<file path="src/rtl/ds_pkg.sv">
// Shared types and constants for the multiplexed 4-digit 7-segment scanner.
package ds_pkg;

  typedef enum logic [1:0] {IDLE, BLANK, SHOW} state_t;

  localparam int N_DIGITS = 4;

  localparam int SEG_A = 0;
  localparam int SEG_B = 1;
  localparam int SEG_C = 2;
  localparam int SEG_D = 3;
  localparam int SEG_E = 4;
  localparam int SEG_F = 5;
  localparam int SEG_G = 6;

  // bit0 = a ... bit6 = g
  localparam logic [6:0] HEX_SEG [16] = '{
    7'h3F, 7'h06, 7'h5B, 7'h4F, 7'h66, 7'h6D, 7'h7D, 7'h07,
    7'h7F, 7'h6F, 7'h77, 7'h7C, 7'h39, 7'h5E, 7'h79, 7'h71
  };

  // One displayed frame: nibbles, decimal points and per-digit blanking.
  typedef struct packed {
    logic [15:0] value;
    logic [3:0]  dp;
    logic [3:0]  mask;
  } disp_t;

endpackage

</file>
<file path="src/rtl/hex7seg.sv">
// Hex nibble to active-high a..g segment pattern.
module hex7seg
  import ds_pkg::*;
(
  input  logic [3:0] nib,
  output logic [6:0] seg
);

  assign seg = HEX_SEG[nib];

endmodule

</file>
<file path="src/rtl/ds_scan_ctrl.sv">
// Digit scan scheduler: blank gap before every digit, double-buffered
// display data that only swaps on frame boundaries.
module ds_scan_ctrl
  import ds_pkg::*;
#(
  parameter int SHOW_CYC  = 4096,
  parameter int BLANK_CYC = 64,
  parameter int CNT_W     = 13
) (
  input  logic        CLK,
  input  logic        RST_N,
  input  logic        ENABLE,
  input  logic        LOAD,
  input  logic [15:0] VALUE,
  input  logic [3:0]  DP,
  input  logic [3:0]  BLANK_MASK,
  output logic        DS_A,
  output logic        DS_B,
  output logic        DS_C,
  output logic        DS_D,
  output logic        DS_E,
  output logic        DS_F,
  output logic        DS_G,
  output logic        DS_DP,
  output logic        DS_EN1,
  output logic        DS_EN2,
  output logic        DS_EN3,
  output logic        DS_EN4,
  output logic        FRAME,
  output logic        BUSY_PEND
);

  localparam int MAX_CYC = (SHOW_CYC > BLANK_CYC) ? SHOW_CYC : BLANK_CYC;

  if (BLANK_CYC < 1) begin : g_bad_blank
    $error("ds_scan_ctrl: BLANK_CYC must be >= 1");
  end
  if (SHOW_CYC < 1) begin : g_bad_show
    $error("ds_scan_ctrl: SHOW_CYC must be >= 1");
  end
  if ((MAX_CYC - 1) >= (1 << CNT_W)) begin : g_bad_cntw
    $error("ds_scan_ctrl: CNT_W too narrow for SHOW_CYC/BLANK_CYC");
  end

  localparam logic [CNT_W-1:0] SHOW_LAST  = CNT_W'(SHOW_CYC - 1);
  localparam logic [CNT_W-1:0] BLANK_LAST = CNT_W'(BLANK_CYC - 1);

  state_t           state, nstate;
  logic [1:0]       digit, ndigit;
  logic [CNT_W-1:0] cnt, ncnt;
  disp_t            act, nact, pend, npend, din;
  logic             pflag, nflag;
  logic             boundary;

  logic [3:0] en_q;
  logic [6:0] seg_q, seg_dec;
  logic       dp_q, frame_q;
  logic [1:0] sel;
  logic [3:0] nib;

  assign din      = '{value: VALUE, dp: DP, mask: BLANK_MASK};
  assign boundary = (state == SHOW) && (digit == 2'(N_DIGITS - 1)) &&
                    (cnt == SHOW_LAST) && ENABLE;

  always_comb begin
    nstate = state;
    ndigit = digit;
    ncnt   = cnt;
    if (!ENABLE) begin
      nstate = IDLE;
      ndigit = '0;
      ncnt   = '0;
    end else begin
      unique case (state)
        IDLE: begin
          nstate = BLANK;
          ndigit = '0;
          ncnt   = '0;
        end
        BLANK: begin
          if (cnt == BLANK_LAST) begin
            nstate = SHOW;
            ncnt   = '0;
          end else begin
            ncnt = cnt + 1'b1;
          end
        end
        SHOW: begin
          if (cnt == SHOW_LAST) begin
            nstate = BLANK;
            ndigit = digit + 1'b1;
            ncnt   = '0;
          end else begin
            ncnt = cnt + 1'b1;
          end
        end
        default: nstate = IDLE;
      endcase
    end
  end

  // While dark there is nothing to tear, so loads go straight to active.
  always_comb begin
    nact  = act;
    npend = pend;
    nflag = pflag;
    if (state == IDLE) begin
      if (LOAD) begin
        nact  = din;
        nflag = 1'b0;
      end
    end else if (boundary) begin
      if (LOAD) begin
        nact  = din;
        nflag = 1'b0;
      end else if (pflag) begin
        nact  = pend;
        nflag = 1'b0;
      end
    end else if (LOAD) begin
      npend = din;
      nflag = 1'b1;
    end
  end

  // Outputs are registered from next-state values so they line up with state.
  assign sel = 2'd3 - ndigit;
  assign nib = nact.value[{sel, 2'b00} +: 4];

  hex7seg u_hex (
    .nib (nib),
    .seg (seg_dec)
  );

  always_ff @(posedge CLK) begin
    if (!RST_N) begin
      state   <= IDLE;
      digit   <= '0;
      cnt     <= '0;
      act     <= '0;
      pend    <= '0;
      pflag   <= 1'b0;
      en_q    <= '0;
      seg_q   <= '0;
      dp_q    <= 1'b0;
      frame_q <= 1'b0;
    end else begin
      state   <= nstate;
      digit   <= ndigit;
      cnt     <= ncnt;
      act     <= nact;
      pend    <= npend;
      pflag   <= nflag;
      frame_q <= boundary;
      if (nstate == SHOW) begin
        en_q  <= 4'b1000 >> ndigit;
        seg_q <= nact.mask[sel] ? 7'h00 : seg_dec;
        dp_q  <= nact.mask[sel] ? 1'b0 : nact.dp[sel];
      end else begin
        en_q  <= '0;
        seg_q <= '0;
        dp_q  <= 1'b0;
      end
    end
  end

  assign DS_A      = seg_q[SEG_A];
  assign DS_B      = seg_q[SEG_B];
  assign DS_C      = seg_q[SEG_C];
  assign DS_D      = seg_q[SEG_D];
  assign DS_E      = seg_q[SEG_E];
  assign DS_F      = seg_q[SEG_F];
  assign DS_G      = seg_q[SEG_G];
  assign DS_DP     = dp_q;
  assign DS_EN1    = en_q[3];
  assign DS_EN2    = en_q[2];
  assign DS_EN3    = en_q[1];
  assign DS_EN4    = en_q[0];
  assign FRAME     = frame_q;
  assign BUSY_PEND = pflag;

endmodule

</file>
<file path="config.mk">
export PLATFORM = asap7
export DESIGN_NAME = ds_scan_ctrl
export DESIGN_NICKNAME = d
export VERILOG_FILES = /design/src/rtl/ds_pkg.sv /design/src/rtl/hex7seg.sv /design/src/rtl/ds_scan_ctrl.sv
export SDC_FILE = /design/constraint.sdc
export NUM_CORES = 1
export LEC_CHECK = 0
export BUFFER_PORTS_ARGS = -buffer_cell BUFx2_ASAP7_75t_R
export CAP_MARGIN = 15
export CORE_ASPECT_RATIO = 0.8
export CORE_MARGIN = 2
export CORE_UTILIZATION = 64
export CORNER = TC
export DETAILED_ROUTE_END_ITERATION = 8
export PLACE_DENSITY = 0.85
export RECOVER_POWER = 50
export SLEW_MARGIN = 20
export SYNTH_ARGS = -nofsm -noshare
export SYNTH_HDL_FRONTEND = slang
export SYNTH_SLANG_ARGS = --single-unit
</file>
<file path="constraint.sdc">
# times in ps, capacitances in fF
create_clock -name CLK -period 1160 [get_ports CLK]
set_input_delay 116 -clock CLK [delete_from_list [all_inputs] [get_ports CLK]]
set_output_delay 116 -clock CLK [all_outputs]
set_load 1 [all_outputs]
</file>
==> impl_metrics.json, run 1 <==
{
  "post_synth_instance_area_um2": 60.8,
  "design.final.nets": 518,
  "synth_flop_cell": "DFFHQNx1",
  "timing.max_cap.violations": 0,
  "reg2regPathDepth": 10,
  "finClkSkew_ps": 4.86,
  "worst-endpoint-required_ps": 1218,
  "critical_path.max_stage_delay_ps": 138,
  "max-vdd-ir-drop_mv": 1.48,
  "antenna_cells_inserted": 0,
  "ys_warn_count": 1,
  "die_width_um": 14.9,
  "syn-instance-count": 465,
  "fmaxAchievable_mhz": 1710,
  "worstSetupPathType": "flip-flop to flip-flop",
  "floorplan.die.height_um": 12.7,
  "buffer_ports.inserted": 41,
  "post-route-drc-count": 0,
  "worst_setup_slack_before_clock_tree_synthesis_ps": 533,
  "syn_to_final_growth_pct": 7.14,
  "final_util_pct": 72.1,
  "layout.filler_cells": 489,
  "hp-start": "cnt[3]$_SDFFE_PN0P_",
  "timing.final.crit_share_pct": 50.5,
  "num_io_pins": 42,
  "worst_slew_margin_rel_pct": 29.8,
  "rrSetupSlack_ps": 574,
  "floorplan.initialDensity_pct": 67.3,
  "global_route.overflow_total": 0,
  "hold_path_end": "cnt[3]$_SDFFE_PN0P_",
  "synth-seq-cells": 79,
  "power_per_cell_area_mw_per_mm2": 2570,
  "critical_path.reg2reg.endpoint": "seg_q[6]$_SDFF_PP0_",
  "timing.critical_path.to_type": "flip-flop",
  "worstSkewPairLatency_ps": 65,
  "fin_area_um2": 65.2,
  "crit_fanout": 28,
  "drt_pass1_iterations": 4,
  "detail_route.iter0.violations": 105,
  "grt_start_max_net_pins": 51,
  "coreArea_um2": 90.4,
  "layout-drive-gt1-share_pct": 36.8,
  "post-cts-setup-buffers": 0,
  "cts_tree": "built",
  "detailed_place_hpwl_um": 786,
  "vias_in_the_first_global_route": 4031,
  "gr-usage-all-layers_pct": 7.35,
  "gp_congestion": 0.546,
  "outcome": "finished, final reports clean",
  "num_vias": 4348,
  "synthesis.nets": 493,
  "grt_pass1_wl_um": 1880,
  "cts_hold_buf": 0,
  "cts.clk_slew.worst_paths_ps": 23,
  "finalHoldViolCount": 0,
  "synth_cell_types": 35,
  "totalPowerFinal_mw": 0.167,
  "timing.final.max_slew_violations": 0,
  "detail_route.wl_per_cell_um": 2.05,
  "placed_area_um2": 63.1,
  "num_rows": 31,
  "cts-buffers-inserted": 9,
  "final-setup-viol-count": 0,
  "worstPathCellList": "INVx1 > AO21x1 > OR4x1 > OA211x2 > AND2x2 > AO21x1 > OAI22x1 > NAND2x1 > OR3x1 > OA211x2",
  "holdPathStages": 2,
  "critPathLaunchType": "flip-flop",
  "grt_setup_unrepaired": "false",
  "worst_slew_pin_slew_ps": 225,
  "route.antenna.remaining_nets": 0,
  "crit-reg2reg-launch": "BUSY_PEND$_SDFFE_PN0P_",
  "final.min_clock_period_ps": 586,
  "postSynth.asyncResetShare_pct": 0,
  "worst_ep_arrival_time_ps": 645,
  "route.detailed.vias_per_inst": 7.81,
  "fin_setup_tns_ps": 0,
  "finalWirelength_um": 1140,
  "synthesis.area_per_instance_um2": 0.131,
  "power_leakage_nw": 56.5,
  "finalWorstSetupSlack_ps": 574,
  "critical_path.slowest_cell": "DFFHQNx1",
  "clock_path_buffers": 2,
  "clockRootBuffer": "BUFx4",
  "die_area_um2": 190,
  "clkSinkCount": 79,
  "cts_resized": 0,
  "min_path_type": "flip-flop to flip-flop",
  "h-tree-depth": 3,
  "seq_area_frac_synth_pct": 37.9
}
## routing by layer
metal / track usage [%] / vias up / wire length [µm]
M7: 0 / - / 0
M6: 0 / 0 / 0
M5: 1.85 / 0 / 32
M4: 3.26 / 32 / 128
M3: 14.1 / 275 / 540
M2: 16.6 / 2346 / 438
M1: - / 1695 / -
## power by group
part	switching, mW	total, mW	internal [mW]
logic	0.0133	0.0266	0.0133
clock network	0.0275	0.0545	0.0270
registers	0.00251	0.0862	0.0836
## synthesized netlist by cell type, types with 8 or more instances
master,n,area [µm²]
AND3x1,22,1.92
DFFHQNx1,79,23.0
NOR2x1,17,1.49
AND2x2,53,4.64
OA211x2,42,4.90
OR3x1,16,1.40
BUFx2,24,1.75
NAND2x1,46,4.02
INVx1,27,1.18
OAI22x1,21,3.06
AOI21x1,8,0.933
AO21x1,48,4.20
## critical path, delay by kind of cell (launching register included)
| kind | cells | cell delay, ps |
|---|---|---|
| compound gates | 5 | 190 |
| flops | 1 | 138 |
| buf+inv | 1 | 125 |
| simple gates | 4 | 122 |
## worst max-delay path by stage
stage                           startpoint             endpoint  slack [ps]  depth (start not counted)
global placement                    ENABLE  seg_q[2]$_SDFF_PP0_         544                         11
floorplan                           ENABLE  seg_q[0]$_SDFF_PP0_         682                         12
detailed placement                  ENABLE  seg_q[2]$_SDFF_PP0_         533                         11
finish              BUSY_PEND$_SDFFE_PN0P_  seg_q[6]$_SDFF_PP0_         574                         10
CTS                    cnt[0]$_SDFFE_PN0P_  seg_q[6]$_SDFF_PP0_         574                         10
global route        BUSY_PEND$_SDFFE_PN0P_  seg_q[6]$_SDFF_PP0_         554                         10
## stage by stage
step | instances | hold slack, ps
2_1_floorplan | 465 | 63.7
3_3_place_gp | 539 | 65.1
3_5_place_dp | 539 | 65.6
4_1_cts | 555 | 65.6
5_1_grt | 557 | 67.6
6_report | 557 | 65.6
## cells by family after synthesis
logic type	after synthesis	synth area share (%)
flip-flops	79	37.9
AO/OA/AOI/OAI	147	28.5
AND/OR/NAND/NOR	177	26.2
adder cells (fa/ha/maj)	1	0.216
XOR/XNOR	4	1.05
buffers and inverters	57	6.26
## layout make-up
type | count | area [µm²] | area share, %
Multi-Input combinational cell | 329 | 34.0 | 52.1
Timing Repair Buffer | 44 | 3.35 | 5.15
Tap cell | 62 | 1.81 | 2.77
Inverter | 27 | 1.18 | 1.81
Clock buffer | 15 | 1.75 | 2.68
Sequential cell | 79 | 23.0 | 35.3
Clock inverter | 1 | 0.0729 | 0.112
## flip-flops by register name (all words and copies together), names as in the netlist
name       cells
act           24
pend          24
cnt           13
seg_q          7
en_q           4
digit          2
state          2
BUSY_PEND      1
DS_DP          1
FRAME          1
## cells in the final DEF (no fill, tap or decap), types with 2 or more instances in the layout
cell and n:
DFFHQNx1 79, AND2x2 53, AO21x1 48, NAND2x1 46, BUFx2 43, OA211x2 42
INVx1 27, AND3x1 22, OAI22x1 21, NOR2x1 17, OR3x1 16, BUFx4 9
AOI21x1 8, OA21x2 7, OR2x2 7, OR4x1 6, OAI21x1 5, AO221x1 5
AOI211x1 4, AO211x2 4, XOR2x2 3, BUFx4f 3, OR5x1 2, AOI221x1 2
AND5x1 2, AND4x1 2, BUFx10 2, BUFx6f 2
(Power assumes the default switching activity.)
==> run 2: changes to the inputs <==
CORE_UTILIZATION = 60   (was 64)
PLACE_DENSITY = 0.81   (was 0.85)
clock period = 610 ps   (was 1160 ps; I/O delays follow)
==> run 2 against run 1 <==
Combinational power increased by 90%; hold slack got worse by 44 ps; global-route usage decreased by 0.083 points; utilization decreased by 4.5 points; first-iteration DRC count decreased by 4.8%; sequential cell count unchanged; sequential share of layout area decreased by 0.071 points; critical path type unchanged; largest cell class unchanged.
==> impl_metrics.json, run 2 (synthesized netlist as in run 1, its figures left out) <==
{
  "holdPathStages": 3,
  "global_route.overflow_total": 0,
  "hold_path_end": "act[10]$_SDFF_PN0_",
  "num_rows": 32,
  "grt_start_max_net_pins": 51,
  "mostFrequentLayoutCell": "DFFHQNx1",
  "max-vdd-ir-drop_mv": 2.31,
  "final.min_clock_period_ps": 553,
  "detailed_place_hpwl_um": 823,
  "detail_route.wl_per_cell_um": 2.05,
  "clock_path_buffers": 2,
  "reg2regPathDepth": 10,
  "mostFrequentLayoutCells": "DFFHQNx1 (79), AND2x2 (53), AO21x1 (48)",
  "drt_pass1_iterations": 3,
  "cts.clk_slew.worst_paths_ps": 25,
  "antenna_cells_inserted": 0,
  "worstSetupPathType": "flip-flop to flip-flop",
  "timing.max_cap.violations": 0,
  "clockRootBuffer": "BUFx4",
  "floorplan.initialDensity_pct": 63.0,
  "worst_ep_arrival_time_ps": 606,
  "route.detailed.vias_per_inst": 7.72,
  "final-setup-viol-count": 0,
  "crit-reg2reg-launch": "cnt[0]$_SDFFE_PN0P_",
  "timing.final.max_slew_violations": 0,
  "worst_slew_pin_slew_ps": 170,
  "floorplan.die.height_um": 13.0,
  "cts_tree": "built",
  "worstSkewPairLatency_ps": 64,
  "grt_setup_unrepaired": "false",
  "cts_hold_buf": 0,
  "post-route-drc-count": 0,
  "final_util_pct": 67.6,
  "drt-m2-wl_um": 482,
  "worst-endpoint-required_ps": 664,
  "hp-start": "VALUE[2]",
  "vias_in_the_first_global_route": 3931,
  "m3_wirelength_um": 515,
  "die_width_um": 15.3,
  "num_io_pins": 42,
  "critical_path.reg2reg.endpoint": "seg_q[0]$_SDFF_PP0_",
  "buffer_ports.inserted": 41,
  "power_per_cell_area_mw_per_mm2": 4840,
  "cts_resized": 0,
  "gr-usage-all-layers_pct": 7.27,
  "timing.critical_path.to_type": "flip-flop",
  "outcome": "finished, final reports clean",
  "detail_route.iter0.violations": 100,
  "power_leakage_nw": 56.8,
  "design.final.nets": 520,
  "syn_to_final_growth_pct": 7.36,
  "rrSetupSlack_ps": 57,
  "finalNonFillerCells": 561,
  "layout-drive-gt1-share_pct": 37.0,
  "finClkSkew_ps": 4.48,
  "fin_setup_tns_ps": 0,
  "routed-wl-m4_um": 116,
  "coreArea_um2": 96.6,
  "die_area_um2": 198,
  "cts-buffers-inserted": 9,
  "post-cts-setup-buffers": 0,
  "h-tree-depth": 3,
  "largest_registers": "act x24, pend x24, cnt x13",
  "worst_slew_margin_rel_pct": 46.9,
  "clkSinkCount": 79,
  "gp_congestion": 0.562,
  "topRoutingLayerUsed": "M5",
  "critPathLaunchType": "flip-flop",
  "critical_path.slowest_cell": "OR5x1",
  "grt_pass1_wl_um": 1890,
  "min_path_type": "input port to flip-flop",
  "finalHoldViolCount": 0,
  "timing.final.crit_share_pct": 90.6,
  "placed_cells": 545,
  "fmaxAchievable_mhz": 1810,
  "num_vias": 4330,
  "crit_fanout": 28,
  "critical_path.max_stage_delay_ps": 71,
  "worstPathCellList": "OR4x1 > OR5x1 > OA21x2 > NOR2x2 > AO211x2 > OA211x2 > NOR2x1 > NAND2x1 > OR3x1 > AND4x2",
  "route.antenna.remaining_nets": 0,
  "finalWirelength_um": 1150
}
-- run 2: cell count changes in the layout (fill, tap and decap cells not counted), sizes merged --
cell,previous run,this run
BUF,59,61
-- run 2: stage by stage --
step                hold slack, ps  total power, mW  instance area (µm²)  worst slack [ps]
detailed placement            67.3            0.220                 63.5              68.5
CTS                           19.3            0.317                 65.3              71.4
floorplan                     62.9            0.213                 60.8               142
global route                  17.9            0.325                 65.3              48.6
global placement              65.7            0.219                 63.5              79.4
finish                        21.3            0.316                 65.3              57.4
-- run 2: per-layer routing --
layer | track usage, % | vias up
M7 | 0 | -
M5 | 2.24 | 0
M6 | 0 | 0
M1 | - | 1699
M3 | 12.8 | 263
M4 | 2.58 | 36
M2 | 17.9 | 2332
-- run 2: area by class of cell --
cell class,instances,area (µm²)
flip-flops and latches,79,23.0
repair buffers,46,3.43
multi-input cells,329,34.0
fillers,474,31.3
clock buffers,15,1.75
clock inverters,1,0.0729
well taps,64,1.87
inverters,27,1.18
-- run 2: critical path: cells and delay by family, from the launching register on --
family | cells | cell delay, ps
AND/OR/NAND/NOR | 7 | 340
flip-flops | 1 | 67
AO/OA/AOI/OAI | 3 | 119
-- run 2: how the worst max path moves through the flow --
stage | start | endpoint | slack [ps] | cells after the start
after floorplan | cnt[0]$_SDFFE_PN0P_ | seg_q[0]$_SDFF_PP0_ | 142 | 11
after global placement | cnt[0]$_SDFFE_PN0P_ | seg_q[0]$_SDFF_PP0_ | 79 | 10
after detailed placement | cnt[0]$_SDFFE_PN0P_ | seg_q[0]$_SDFF_PP0_ | 69 | 10
after CTS | cnt[0]$_SDFFE_PN0P_ | seg_q[0]$_SDFF_PP0_ | 71 | 10
after global routing | cnt[0]$_SDFFE_PN0P_ | seg_q[0]$_SDFF_PP0_ | 49 | 10
final | cnt[0]$_SDFFE_PN0P_ | seg_q[0]$_SDFF_PP0_ | 57 | 10
-- run 2: report_power, final --
group	internal [mW]	switching, mW	total, mW
registers	0.159	0.00385	0.163
logic	0.0246	0.0260	0.0506
clock network	0.0513	0.0514	0.103
